[src/rtl/prio_enc_pkg.sv]
// prio_enc_pkg: shared types and constants for the prio_enc_arb slice.
//   state_e      - arbiter FSM states (EMPTY: no result held, FULL: result held)
//   ptr_reset_val - reset value of the round-robin pointer as a function of N
// Optional feature macro used by this slice: PRIO_ENC_RR_EN.
package prio_enc_pkg;

  typedef enum logic {
    EMPTY = 1'b0,
    FULL  = 1'b1
  } state_e;

  // The pointer starts at the top index so the first round-robin scan
  // matches fixed priority.
  function automatic int ptr_reset_val(int n);
    return n - 1;
  endfunction

endpackage

[src/rtl/prio_enc_arb_if.sv]
// prio_enc_arb_if: request/result bundle between sources, arbiter and consumer.
//   req[N]        request vector, level-sensitive
//   en            load enable
//   rr_mode       round-robin select (only with PRIO_ENC_RR_EN)
//   out_ready     consumer accepts the held result
//   out_valid     held result valid
//   out_idx[W]    winner index
//   out_grant[N]  one-hot winner grant
// Handshake: a result transfers on every rising edge where out_valid and
// out_ready are both high; out_valid never drops without such a transfer
// (except on reset), and out_ready may be high while out_valid is low.
// modport slave is the arbiter side, modport master the environment side.
interface prio_enc_arb_if #(
  parameter int N = 16,
  parameter int W = $clog2(N)
) ();

  logic [N-1:0] req;
  logic         en;
`ifdef PRIO_ENC_RR_EN
  logic         rr_mode;
`endif
  logic         out_ready;
  logic         out_valid;
  logic [W-1:0] out_idx;
  logic [N-1:0] out_grant;

`ifdef PRIO_ENC_RR_EN
  modport slave  (input  req, en, rr_mode, out_ready,
                  output out_valid, out_idx, out_grant);
  modport master (output req, en, rr_mode, out_ready,
                  input  out_valid, out_idx, out_grant);
`else
  modport slave  (input  req, en, out_ready,
                  output out_valid, out_idx, out_grant);
  modport master (output req, en, out_ready,
                  input  out_valid, out_idx, out_grant);
`endif

endinterface

[src/rtl/prio_enc_scan.sv]
// prio_enc_scan: combinational downward scan with wrap.
//   req[N]   request vector
//   start[W] first index examined; scan order start, start-1, ..., 0, N-1, ..., start+1
//   found    at least one request set
//   idx[W]   first set index in scan order (0 when nothing found)
module prio_enc_scan #(
  parameter int N = 16,
  localparam int W = $clog2(N)
) (
  input  logic [N-1:0] req,
  input  logic [W-1:0] start,
  output logic         found,
  output logic [W-1:0] idx
);

  int pos;

  always_comb begin
    found = 1'b0;
    idx   = '0;
    pos   = 0;
    for (int k = 0; k < N; k++) begin
      pos = int'(start) - k;
      if (pos < 0) pos = pos + N;
      if (!found && req[pos]) begin
        found = 1'b1;
        idx   = W'(pos);
      end
    end
  end

endmodule

[src/rtl/prio_enc_arb.sv]
// prio_enc_arb: registered priority encoder / arbiter with valid/ready output.
//   clk        rising-edge clock
//   rst_n      synchronous active-low reset
//   bus        prio_enc_arb_if.slave (req, en, [rr_mode], out_ready ->
//              out_valid, out_idx, out_grant)
//   dbg_state  current FSM state
// Fixed priority picks the highest set index. With PRIO_ENC_RR_EN defined,
// rr_mode selects a rotating scan starting below the last accepted winner.
module prio_enc_arb
  import prio_enc_pkg::*;
#(
  parameter int N = 16,
  localparam int W = $clog2(N)
) (
  input  logic            clk,
  input  logic            rst_n,
  prio_enc_arb_if.slave   bus,
  output state_e          dbg_state
);

  localparam logic [W-1:0] TOP_IDX = W'(N - 1);

  state_e       state_q, state_d;
  logic [W-1:0] idx_q;
  logic [N-1:0] grant_q;
  logic         accept;
  logic         load;
  logic         found;
  logic [W-1:0] start;
  logic [W-1:0] scan_idx;

  assign accept = (state_q == FULL) && bus.out_ready;
  // A held result blocks loading unless it is being accepted this cycle.
  assign load   = bus.en && found && ((state_q == EMPTY) || bus.out_ready);

`ifdef PRIO_ENC_RR_EN
  localparam logic [W-1:0] PTR_RST = W'(ptr_reset_val(N));

  logic [W-1:0] ptr_q, ptr_d;

  // The pointer advances past the winner being accepted now, and that
  // advanced value already steers a same-cycle reload.
  always_comb begin
    ptr_d = ptr_q;
    if (accept && bus.rr_mode) begin
      ptr_d = (idx_q == '0) ? TOP_IDX : idx_q - W'(1);
    end
  end

  assign start = bus.rr_mode ? ptr_d : TOP_IDX;

  always_ff @(posedge clk) begin
    if (!rst_n) ptr_q <= PTR_RST;
    else        ptr_q <= ptr_d;
  end
`else
  assign start = TOP_IDX;
`endif

  prio_enc_scan #(.N(N)) u_scan (
    .req   (bus.req),
    .start (start),
    .found (found),
    .idx   (scan_idx)
  );

  always_comb begin
    state_d = state_q;
    unique case (state_q)
      EMPTY: if (load) state_d = FULL;
      FULL: begin
        if (load)               state_d = FULL;
        else if (bus.out_ready) state_d = EMPTY;
      end
      default: state_d = EMPTY;
    endcase
  end

  always_ff @(posedge clk) begin
    if (!rst_n) state_q <= EMPTY;
    else        state_q <= state_d;
  end

  // out_idx keeps its last value when the result is consumed; only the grant
  // is cleared so that it reads zero whenever out_valid is low.
  always_ff @(posedge clk) begin
    if (!rst_n) begin
      idx_q   <= '0;
      grant_q <= '0;
    end else if (load) begin
      idx_q   <= scan_idx;
      grant_q <= {{(N-1){1'b0}}, 1'b1} << scan_idx;
    end else if (accept) begin
      grant_q <= '0;
    end
  end

  assign bus.out_valid = (state_q == FULL);
  assign bus.out_idx   = idx_q;
  assign bus.out_grant = grant_q;
  assign dbg_state     = state_q;

endmodule

[src/flat_wrapper.sv]
// flat-port wrapper written by rule: the top's interface ports become plain ports
module prio_enc_arb_flat import prio_enc_pkg::*;
#(
  parameter int N = 16,
  localparam int W = $clog2(N)
)
  (clk, rst_n, dbg_state, bus_req, bus_en, bus_out_ready, bus_out_valid, bus_out_idx, bus_out_grant);
  prio_enc_arb_if #(.N(N)) bus_i ();
  input  logic clk;
  input  logic rst_n;
  output state_e dbg_state;
  input wire logic [$bits(bus_i.req)-1:0] bus_req;
  input wire logic [$bits(bus_i.en)-1:0] bus_en;
  input wire logic [$bits(bus_i.out_ready)-1:0] bus_out_ready;
  output wire logic [$bits(bus_i.out_valid)-1:0] bus_out_valid;
  output wire logic [$bits(bus_i.out_idx)-1:0] bus_out_idx;
  output wire logic [$bits(bus_i.out_grant)-1:0] bus_out_grant;
  assign bus_i.req = bus_req;
  assign bus_i.en = bus_en;
  assign bus_i.out_ready = bus_out_ready;
  assign bus_out_valid = bus_i.out_valid;
  assign bus_out_idx = bus_i.out_idx;
  assign bus_out_grant = bus_i.out_grant;
  prio_enc_arb #(.N(N)) u_core (.clk(clk), .rst_n(rst_n), .bus(bus_i), .dbg_state(dbg_state));
endmodule
[config.mk]
export PLATFORM = ihp-sg13g2
export DESIGN_NAME = prio_enc_arb_flat
export DESIGN_NICKNAME = d
export VERILOG_FILES = /design/src/rtl/prio_enc_pkg.sv /design/src/rtl/prio_enc_arb_if.sv /design/src/rtl/prio_enc_scan.sv /design/src/rtl/prio_enc_arb.sv /design/src/flat_wrapper.sv
export SDC_FILE = /design/constraint.sdc
export NUM_CORES = 1
export LEC_CHECK = 0
export BUFFER_PORTS_ARGS = -buffer_cell sg13g2_buf_2
export CORE_UTILIZATION = 45
export CTS_BUF_LIST = sg13g2_buf_4 sg13g2_buf_8
export DETAILED_ROUTE_END_ITERATION = 7
export PLACE_DENSITY = 0.71
export RECOVER_POWER = 50
export SLEW_MARGIN = 20
export SYNTH_ARGS = -nofsm -noshare
export SYNTH_HDL_FRONTEND = slang
export SYNTH_SLANG_ARGS = --single-unit
export TNS_END_PERCENT = 20
[constraint.sdc]
create_clock -name clk -period 2 [get_ports clk]
set_input_delay 0.2 -clock clk [delete_from_list [all_inputs] [get_ports clk]]
set_output_delay 0.2 -clock clk [all_outputs]
set_load 0.05 [all_outputs]
Word level (Yosys, flattened, before mapping)
Index checks and enable logic that the tools add are counted.
Storage, ports and cells
  memories kept: 0
  word-level logic and storage cells: 78
  input port bits: 20
  memory bits (read-only): 0
  latch bits: 0
  register bits after elaboration: 21
  output and inout port bits: 22
  memory bits (writable): 0
Cells by class
  divide/modulo/power cells: 0
  order comparisons: 0
  mux-type cells: 38
  bitwise logic cells: 1
  add/sub/neg operators: 0
  $mul: 0
  reductions and logical operators: 35
  shift-type cells: 1
  equal/unequal tests: 0
Operator list (number)
  4-bit two-way mux: 16
  16-bit two-way mux: 2
  1-bit two-way mux: 19
  1-bit logical AND: 18
  1-bit by 4-bit left shift with 16-bit output (first input constant): 1
  1-bit zero test: 15
  1-bit one-hot mux with 2 select lines: 1
  2-bit nonzero test: 1
  1-bit logical OR: 1
  1-bit NOT: 1

Depth between registers and ports, before layout
Gate-level depths: netlist (run 1).
  word-level depth: 50
  mapped depth: 6
  gate-level depth less buffers: 5

By module
A second synthesis (run 1) with hierarchy kept.
Second synthesis, totals
  cell total of the unflattened synthesis: 427
  area total of the unflattened synthesis: 6112.2 µm²
By module, submodules not included
  prio_enc_scan: area each 4406.6 µm², seq. area each 0.0 µm², cells each 337, times used 1
  prio_enc_arb: area each 1705.5 µm², seq. area each 1028.8 µm², cells each 90, times used 1

Worst setup path before layout (run 1)
OpenSTA, ideal clock, no wires.
  path kind: input-to-reg
  start: input bus_req[12]
  end: register u_core.idx_q[3] (netlist: u_core.bus.out_idx[3])
  stages on the path: 6
  setup time: 0.116 ns
  buffers on the path: 1
  required time: 1.884 ns
  slack: 0.771 ns
  arrival: 1.113 ns
  path through: nor4_2 -> nand4_1 -> and3_1 -> buf_4 -> mux2_1 -> and2_1
Between the ends
  word-level cells in the longest chain between the ends: 40
  elaborated cells between the ends (all ways): 53
  those cells by class: 26 x mux; 27 x reduce/logical
RTL lines
  start: declaration: RTL line flat_wrapper.sv:12  | input wire logic [$bits(bus_i.req)-1:0] bus_req;
  1-bit logical AND *: RTL line prio_enc_scan.sv:25  | if (!found && req[pos]) begin
  1-bit two-way mux: RTL line prio_enc_scan.sv:25
  1-bit zero test: RTL line prio_enc_scan.sv:25
  1-bit logical AND: RTL line prio_enc_scan.sv:25
  1-bit two-way mux: RTL line prio_enc_scan.sv:25
  1-bit zero test: RTL line prio_enc_scan.sv:25
  1-bit logical AND: RTL line prio_enc_scan.sv:25
  1-bit two-way mux: RTL line prio_enc_scan.sv:25
  [... 23 more ...]
  1-bit two-way mux: RTL line prio_enc_scan.sv:25
  1-bit zero test: RTL line prio_enc_scan.sv:25
  1-bit logical AND: RTL line prio_enc_scan.sv:25
  1-bit two-way mux: RTL line prio_enc_scan.sv:25
  1-bit zero test: RTL line prio_enc_scan.sv:25
  1-bit logical AND: RTL line prio_enc_scan.sv:25
  1-bit two-way mux: RTL line prio_enc_scan.sv:25
  1-bit logical AND (2 in a row): RTL line prio_enc_arb.sv:34  | assign load = bus.en && found && ((state_q == EMPTY) || bus.out_ready);
  end signal: assignment: RTL line prio_enc_arb.sv:91  | idx_q <= scan_idx;
  end: declaration: RTL line prio_enc_arb.sv:24  | logic [W-1:0] idx_q;
Every way passes the cells marked *; elsewhere a longest branch is shown, timed or not.
A chain may end at the register's enable or synchronous reset.

Worst setup path in the final report (run 1)
  start: input bus_req[13]
  end: register u_core.grant_q[4] (netlist: u_core.bus.out_grant[4])
Between the ends
  word-level cells in the longest chain between the ends: 44
  elaborated cells between the ends (all ways): 60
  those cells by class: 1 x shift; 29 x mux; 30 x reduce/logical
RTL lines
  1-bit logical AND *: RTL line prio_enc_scan.sv:25
  1-bit two-way mux: RTL line prio_enc_scan.sv:25
  1-bit zero test: RTL line prio_enc_scan.sv:25
  1-bit logical AND: RTL line prio_enc_scan.sv:25
  1-bit two-way mux: RTL line prio_enc_scan.sv:25
  1-bit zero test: RTL line prio_enc_scan.sv:25
  1-bit logical AND: RTL line prio_enc_scan.sv:25
  1-bit two-way mux: RTL line prio_enc_scan.sv:25
  [... 27 more ...]
  1-bit zero test: RTL line prio_enc_scan.sv:25
  1-bit logical AND: RTL line prio_enc_scan.sv:25
  1-bit two-way mux: RTL line prio_enc_scan.sv:25
  1-bit zero test: RTL line prio_enc_scan.sv:25
  1-bit logical AND: RTL line prio_enc_scan.sv:25
  1-bit two-way mux: RTL line prio_enc_scan.sv:25
  1-bit logical AND (2 in a row): RTL line prio_enc_arb.sv:34
  16-bit two-way mux or 2-bit nonzero test (tied branches)
  end signal: assignment: RTL line prio_enc_arb.sv:92  | grant_q <= {{(N-1){1'b0}}, 1'b1} << scan_idx;
  end: declaration: RTL line prio_enc_arb.sv:25  | logic [N-1:0] grant_q;
Marks and branches as above.

==> impl_metrics.ini, run 1 <==
[timing]
fin_crit_sh_pct = 76.6
worst_pin_slew_ns = 0.338
relSlewSlack_pct = 86.5
hold_ws_ns = 0.200
skew_ns = 0.00276
setup_violations = 0
fmaxAchievable_mhz = 653
fin_tns_setup_ns = 0
period_minus_slack_ns = 1.53
final-max-slew-violation-count = 0
drv_fanout = 0
rsz0062_at_grt = no
hold_viol = 0

[worst_setup_path]
crit_path_start_kind = input port
path_class = input port to flip-flop
cp_num_buf_inv = 2
reg2regPathDepth = 5
crit_required_ns = 2.06
slowest_stage = nand4_1
path_max_fanout = 8
regToRegStartpoint = u_core.bus.out_valid
worst_setup_path_end_kind = flip-flop
path_cells = buf_2, nor4_2, nand4_1, nand3b_1, nand3_1, buf_1, o21ai_1
rr_endpoint = u_core.bus.out_grant[7]
slowest_delay_ns = 0.34
ff2ff_setup_slack_ns = 0.90
crit_arrival_ns = 1.59
path_delay_family = simple AND/OR/NAND/NOR gates

[synthesis]
syn-cell-area_um2 = 2020
synthDistinctLibCells = 24
synth_compound_area_share_pct = 12.1
synth.avg_cell_area_um2 = 16.1
ys.flop_type = dfrbpq_1
synth_xor_area_share_pct = 0
synthMostInstantiatedCell = dfrbpq_1
yosys-top-cells-count = dfrbpq_1, inv_1, o21ai_1
synth_area_leaders = dfrbpq_1, o21ai_1, inv_1
yosys_warnings = 1
synthMuxAreaShare_pct = 1.80
ys_seq_area_share_pct = 51.0
synth_comb_area_leader = simple AND/OR/NAND/NOR gates
syn_inst = 125
yosys.area.top_type_share_pct = 51.0
ys_ff_latch = 21
yosysTopAreaCell = dfrbpq_1
synthSimpleGateAreaFrac_pct = 27.9

[power_and_ir_drop]
peakVddDrop_mv = 4.63
powerDensity_nw_per_um2 = 337
leakagePower_uw = 0.113

[placed_design]
gp_congestion = 0.517
io_buffers = 41
dpl_cell_area_um2 = 2510
hpwl_mm = 3.65

[hold_path]
hold_path_class = input port to flip-flop
hold_start = bus_req[2]
hold_end = u_core.bus.out_grant[2]
min_path_cells = 3

[floorplan]
dieHeight_um = 102
core_area_um2 = 4260
io_pins = 42
taps = 0
rows = 17
dieArea_um2 = 10400
initial_utilization_pct = 47.4
die_w_um = 102

[detailed_routing]
top_layer = Metal4
vias = 1074
metal3_length_mm = 1.82
drt_iter0_markers = 81
ant_nets = 0
first_pass_iters = 4
drt-metal2-wl_mm = 2.32
wl_metal4_um = 126
drt-total-wl_mm = 4.26
vias_per_cell = 5.56
wl_per_cell_um = 22.1
drc = 0

[cts]
hold_buffers = 0
insertion_delay_ns = 0.19
htreeDepth = 2
cts.sinks = 21
clockBufferDepth = 2
cts_resized = 0
clockRootBuffer = buf_4
cts_made_buffers = 5
cts_setup_buffers = 0
path_clk_slew_ns = 0.04
cts_tree = done

[job]
cap_violations = 0

[final_layout]
nets = 212
syn_to_final_growth_pct = 27.0
design_area_um2 = 2560
drive_above_1_share_pct = 14.5
antenna_cells = 0

[grt]
grt_pass1_vias = 1103
overflow = 0
antenna_found_initial = 0
grtUsageTotal_pct = 6.16
grt_start_max_net_pins = 9
grt_pass1_wl_mm = 6.88

[outcome]
status = completed
==> cells in the final DEF (no fill, tap or decap), drive strengths merged <==
master / netlist / routed
nand2: 6 / 6
nand3b: 4 / 4
and2: 2 / 2
nand2b: 3 / 3
a21oi: 6 / 6
tiehi: 1 / 21
a21o: 5 / 5
mux2: 2 / 2
dfrbpq: 21 / 21
inv: 17 / 20
buf: 4 / 49
and3: 3 / 3
or2: 1 / 1
nor2b: 1 / 1
nand4: 6 / 6
nor4: 10 / 10
and4: 1 / 1
nand3: 7 / 7
o21ai: 14 / 14
nor3: 6 / 6
nor2: 5 / 5
==> layout make-up <==
type                            instances  area, µm²
Timing Repair Buffer                   44        356
Tie cell                               21        152
Fill cell                             249       1690
Multi-Input combinational cell         82        844
Sequential cell                        21       1030
Clock buffer                            5       72.6
Clock inverter                          3       16.3
Inverter                               17       92.5
==> power breakdown <==
part | internal [µW] | total (µW) | switching [µW]
combinational | 29.2 | 89.8 | 60.6
clock | 96.6 | 193 | 95.9
sequential | 578 | 582 | 3.61
==> flip-flops by register name, summed over array words and instances, names as in the netlist <==
name                  flops
u_core.bus.out_grant     16
u_core.bus.out_idx        4
u_core.bus.out_valid      1
==> stage by stage <==
step / utilization (%) / worst slack (ns) / power, µW / instances
2_1_floorplan: - / 0.771 / 644 / 145
3_3_place_gp: 59.0 / 0.433 / 679 / 185
3_5_place_dp: 59.0 / 0.306 / 681 / 185
4_1_cts: 61.1 / 0.524 / 873 / 193
5_1_grt: 60.2 / 0.346 / 898 / 193
6_report: 60.2 / 0.468 / 865 / 193
==> worst reg2reg max path, delay by kind of cell, from the launching register on <==
family | cells | stage delay [ns]
simple gates | 3 | 0.52
flops | 1 | 0.21
buf+inv | 1 | 0.16
compound gates | 1 | 0.08
==> layer usage <==
metal   global-route usage (%)  up-vias
Metal2                    16.6      475
Metal5                       0        -
Metal1                       -      571
Metal4                       0        0
Metal3                    9.08       28
==> kinds of logic after synthesis <==
| family | after synthesis |
|---|---|
| AND/OR/NAND/NOR | 55 |
| AO/OA/AOI/OAI | 25 |
| flip-flops | 21 |
| other | 1 |
| multiplexers | 2 |
| buffers and inverters | 21 |
==> how the worst max path moves through the flow <==
stage / from / to / cells past startpoint
2_1_floorplan: bus_req[12] / u_core.bus.out_idx[3] / 6
3_3_place_gp: bus_req[12] / u_core.bus.out_grant[14] / 7
3_5_place_dp: bus_req[15] / u_core.bus.out_grant[4] / 7
4_1_cts: bus_req[15] / u_core.bus.out_grant[4] / 7
5_1_grt: bus_req[15] / u_core.bus.out_grant[14] / 7
6_report: bus_req[13] / u_core.bus.out_grant[4] / 7
Power figures use the tool's default switching activity.
==> inputs of run 2 (changes only) <==
- PLACE_DENSITY: 0.71 -> 0.74
- clock period: 2 -> 1.4 ns (I/O delays scaled with it)
==> run 2 against run 1 <==
  * Flip-flop and latch count stayed put
  * Count of clock-buffer cells in the layout stayed put
  * Core utilization is 0.85 points higher
  * Die area stayed put
  * Wire length is 5.4% higher
  * Total power is 43% higher
  * Global-route usage is 0.18 points higher
  * Worst hold slack worse by 0.056 ns
  * First-iteration DRC count is 58% higher
  * Clock skew is 0.0014 ns higher
  * Combinational power is 47% higher
  * Critical endpoint is now u_core.bus.out_idx[0]
  * Largest power group unchanged
  * Highest routed layer is now Metal5
==> impl_metrics.ini, run 2 (synthesis results as in run 1) <==
[detailed_routing]
vias_per_cell = 5.65
wl_per_cell_um = 22.7
wl_metal4_um = 192
vias = 1119
drt-metal2-wl_mm = 2.43
drc = 0
drt-total-wl_mm = 4.49
ant_nets = 0
metal3_length_mm = 1.85
drt_iter0_markers = 128
first_pass_iters = 4

[hold_path]
hold_path_class = input port to flip-flop

[timing]
fin_tns_setup_ns = 0
fin_crit_sh_pct = 79.5
rsz0062_at_grt = no
relSlewSlack_pct = 89.9
drv_fanout = 0
setup_violations = 0
final-max-slew-violation-count = 0
fmaxAchievable_mhz = 898
worst_pin_slew_ns = 0.253
skew_ns = 0.00415
period_minus_slack_ns = 1.11
hold_viol = 0

[grt]
grt_pass1_wl_mm = 7.16
grt_start_max_net_pins = 9
antenna_found_initial = 0
grt_pass1_vias = 1110
overflow = 0
grtUsageTotal_pct = 6.34

[outcome]
status = completed

[cts]
clockRootBuffer = buf_4
cts.sinks = 21
cts_tree = done
cts_resized = 0
cts_made_buffers = 5
hold_buffers = 0
htreeDepth = 2
clockBufferDepth = 2
path_clk_slew_ns = 0.04
cts_setup_buffers = 0
insertion_delay_ns = 0.19

[power_and_ir_drop]
powerDensity_nw_per_um2 = 475
leakagePower_uw = 0.112
peakVddDrop_mv = 4.29

[worst_setup_path]
worst_setup_path_end_kind = flip-flop
crit_path_start_kind = input port
crit_arrival_ns = 1.18
path_class = input port to flip-flop
crit_required_ns = 1.46
path_max_fanout = 6

[placed_design]
io_buffers = 41
dpl.cell_count = 190
gp_congestion = 0.533
hpwl_mm = 3.82

[floorplan]
die_w_um = 102
rows = 17
initial_utilization_pct = 47.4
taps = 0
dieArea_um2 = 10400
io_pins = 42
core_area_um2 = 4260
dieHeight_um = 102

[final_layout]
syn_to_final_growth_pct = 28.8
nets = 217
fin_cells = 198
fillers = 246
largest_register_ffs = 16
final_common_cell = buf_1
drive_above_1_share_pct = 14.1
multi_input_area_um2 = 844
antenna_cells = 0
seq_area_um2 = 1030
final_cell_mix = buf_1, dfrbpq_1, tiehi

[job]
cap_violations = 0
## run 2: critical path, cell delays in order
cell,delay (ns)
buf_2,0.09
nor4_2,0.19
buf_1,0.15
nand2_1,0.11
nor4_1,0.27
nor4_1,0.12
a21oi_1,0.11
## run 2: metal layers
metal | part of all wire [%] | up-vias | global-route usage (%)
Metal1 | - | 582 | -
Metal2 | 54 | 488 | 17.0
Metal3 | 41 | 46 | 9.25
Metal4 | 4.3 | 3 | 0.233
Metal5 | 0.45 | - | 0
## run 2: power breakdown
group	internal [µW]	switching, µW
sequential	827	5.13
combinational	42.8	89.0
clock	138	133
## run 2: cell type report
cell class | instances | area share, %
clock buffers | 5 | 2.79
clock inverters | 3 | 0.628
inverters | 17 | 3.56
multi-input cells | 82 | 32.5
flip-flops and latches | 21 | 39.6
tie cells | 21 | 5.87
repair buffers | 49 | 15.1
## run 2: worst paths after layout
path / endpoint / cells past startpoint / slack, ns / startpoint
worst max-delay path: u_core.bus.out_idx[0] / 7 / 0.29 / bus_req[15]
worst min-delay path: u_core.bus.out_grant[2] / 3 / 0.14 / bus_req[2]
worst max register to register: u_core.bus.out_grant[11] / 5 / 0.41 / u_core.bus.out_valid
worst min register to register: u_core.bus.out_grant[1] / 2 / 0.30 / u_core.bus.out_grant[1]
## run 2: stage by stage
stage               total power [µW]  worst slack [ns]  utilization [%]  hold slack, ns  instance area [µm²]
finish                          1230             0.287             61.0           0.144                 2600
global route                    1280             0.210             61.0           0.139                 2600
CTS                             1250             0.304             61.9           0.134                 2640
detailed placement               974             0.102             59.8           0.291                 2550
global placement                 971             0.172             59.8           0.290                 2550
floorplan                        920             0.231                -           0.219                 2160
==> inputs of run 3 (changes only) <==
- PLACE_DENSITY: 0.74 -> 0.71
- clock period: 1.4 -> 1.15 ns (I/O delays scaled with it)
==> run 3 against run 2 <==
  * Worst hold slack worse by 0.028 ns
  * Register-to-register slack worse by 0.24 ns
  * Clock power is 24% higher
  * Worst setup slack worse by 0.14 ns
  * Design area is 3.9% higher
  * Non-clock buffer count is 13 higher
  * Clock skew is 0.0015 ns higher
  * Final cell count is 6.6% higher
  * Largest power group unchanged
  * Flip-flop and latch count stayed put
==> impl_metrics.ini, run 3 (synthesis results as in run 1) <==
[cts]
cts_resized = 0
hold_buffers = 0
cts.sinks = 21
clockBufferDepth = 2
clockRootBuffer = buf_4
insertion_delay_ns = 0.19
path_clk_slew_ns = 0.04
htreeDepth = 2
cts_setup_buffers = 0
cts_made_buffers = 5
cts_tree = done

[timing]
worst_pin_slew_ns = 0.248
period_minus_slack_ns = 1.00
fmaxAchievable_mhz = 997
hold_viol = 0
skew_ns = 0.00561
fin_crit_sh_pct = 87.2
setup_violations = 0
final-max-slew-violation-count = 0
relSlewSlack_pct = 90.1
rsz0062_at_grt = no
setup_ws_ns = 0.147
drv_fanout = 0

[worst_setup_path]
crit_arrival_ns = 1.07
slowest_stage = nor4_1
slowest_delay_ns = 0.23
worst_setup_path_end_kind = flip-flop
crit_required_ns = 1.22
path_class = input port to flip-flop
path_delay_family = simple AND/OR/NAND/NOR gates
critPathMostFrequentCell = buf_1
cp_num_buf_inv = 3
path_cells = buf_2, nor4_1, nand4_1, buf_1, and3_1, buf_1, o21ai_1, a21oi_1
crit_path_start_kind = input port
path_max_fanout = 4

[floorplan]
taps = 0
io_pins = 42
dieHeight_um = 102
initial_utilization_pct = 47.4
core_area_um2 = 4260
rows = 17
dieArea_um2 = 10400
die_w_um = 102

[power_and_ir_drop]
powerDensity_nw_per_um2 = 561
peakVddDrop_mv = 4.62
leakagePower_uw = 0.108

[grt]
grt_pass1_wl_mm = 7.03
grt_pass1_vias = 1222
grt_start_max_net_pins = 8
overflow = 0
antenna_found_initial = 0
grtUsageTotal_pct = 6.06

[detailed_routing]
wl_per_cell_um = 20.3
first_pass_iters = 4
vias = 1114
ant_nets = 0
drc = 0
drt_iter0_markers = 57
vias_per_cell = 5.28
drt-total-wl_mm = 4.28

[outcome]
status = completed

[final_layout]
fillers = 236
drive_above_1_share_pct = 13.7
final_common_cell = buf_1
largest_register_ffs = 16
nets = 230
final_cell_mix = buf_1, dfrbpq_1, tiehi
fin_util_pct = 63.4
syn_to_final_growth_pct = 33.8
antenna_cells = 0

[placed_design]
hpwl_mm = 3.66
gp_congestion = 0.532
pre_cts_slack_ns = -0.0595
io_buffers = 41

[hold_path]
hold_path_class = input port to flip-flop

[job]
cap_violations = 0
## run 3: cell count changes in the layout (fill, tap and decap cells not counted), sizes merged
| cell | delta |
|---|---|
| buf | +13 |
## run 3: worst paths after layout
kind,slack [ns],to,depth (start not counted),from
worst max-delay path,0.15,u_core.bus.out_idx[1],8,bus_req[4]
worst max register to register,0.17,u_core.bus.out_grant[8],4,u_core.bus.out_valid
worst min register to register,0.30,u_core.bus.out_grant[14],2,u_core.bus.out_grant[14]
worst min-delay path,0.12,u_core.bus.out_grant[13],3,bus_req[13]
## run 3: per-stage QoR
| stage | setup TNS [ns] | hold slack, ns | instance area, µm² | power (µW) | cells |
|---|---|---|---|---|---|
| CTS | 0 | 0.112 | 2740 | 1530 | 211 |
| global placement | -0.218 | 0.287 | 2650 | 1190 | 203 |
| finish | 0 | 0.116 | 2700 | 1520 | 211 |
| floorplan | 0 | 0.194 | 2160 | 1120 | 145 |
| global route | 0 | 0.113 | 2700 | 1580 | 211 |
| detailed placement | -0.343 | 0.290 | 2650 | 1200 | 203 |
## run 3: where the power goes
group,internal [µW],switching [µW],total (µW)
logic,59.6,108,167
registers,1010,6.76,1010
clock network,168,168,336
total,1230,282,1520
## run 3: worst register-to-register path, stage by stage, from the launching register on
cell and delay [ns]:
dfrbpq_1 0.21, nand2b_1 0.09, nand4_1 0.26, nor4_1 0.19, a21o_1 0.11
## run 3: per-layer routing
layer	vias up	global-route usage (%)	routed length, µm
Metal1	610	-	-
Metal2	472	15.2	2220
Metal3	32	9.76	1880
Metal4	0	0	189
Metal5	-	0	0
## run 3: area by class of cell
cell class                      instances  area, µm²  share of cell area (%)
Inverter                               17       92.5                    3.43
Multi-Input combinational cell         82        844                    31.2
Sequential cell                        21       1030                    38.1
Clock buffer                            5       72.6                    2.69
Tie cell                               21        152                    5.65
Timing Repair Buffer                   62        494                    18.3
Clock inverter                          3       16.3                   0.605
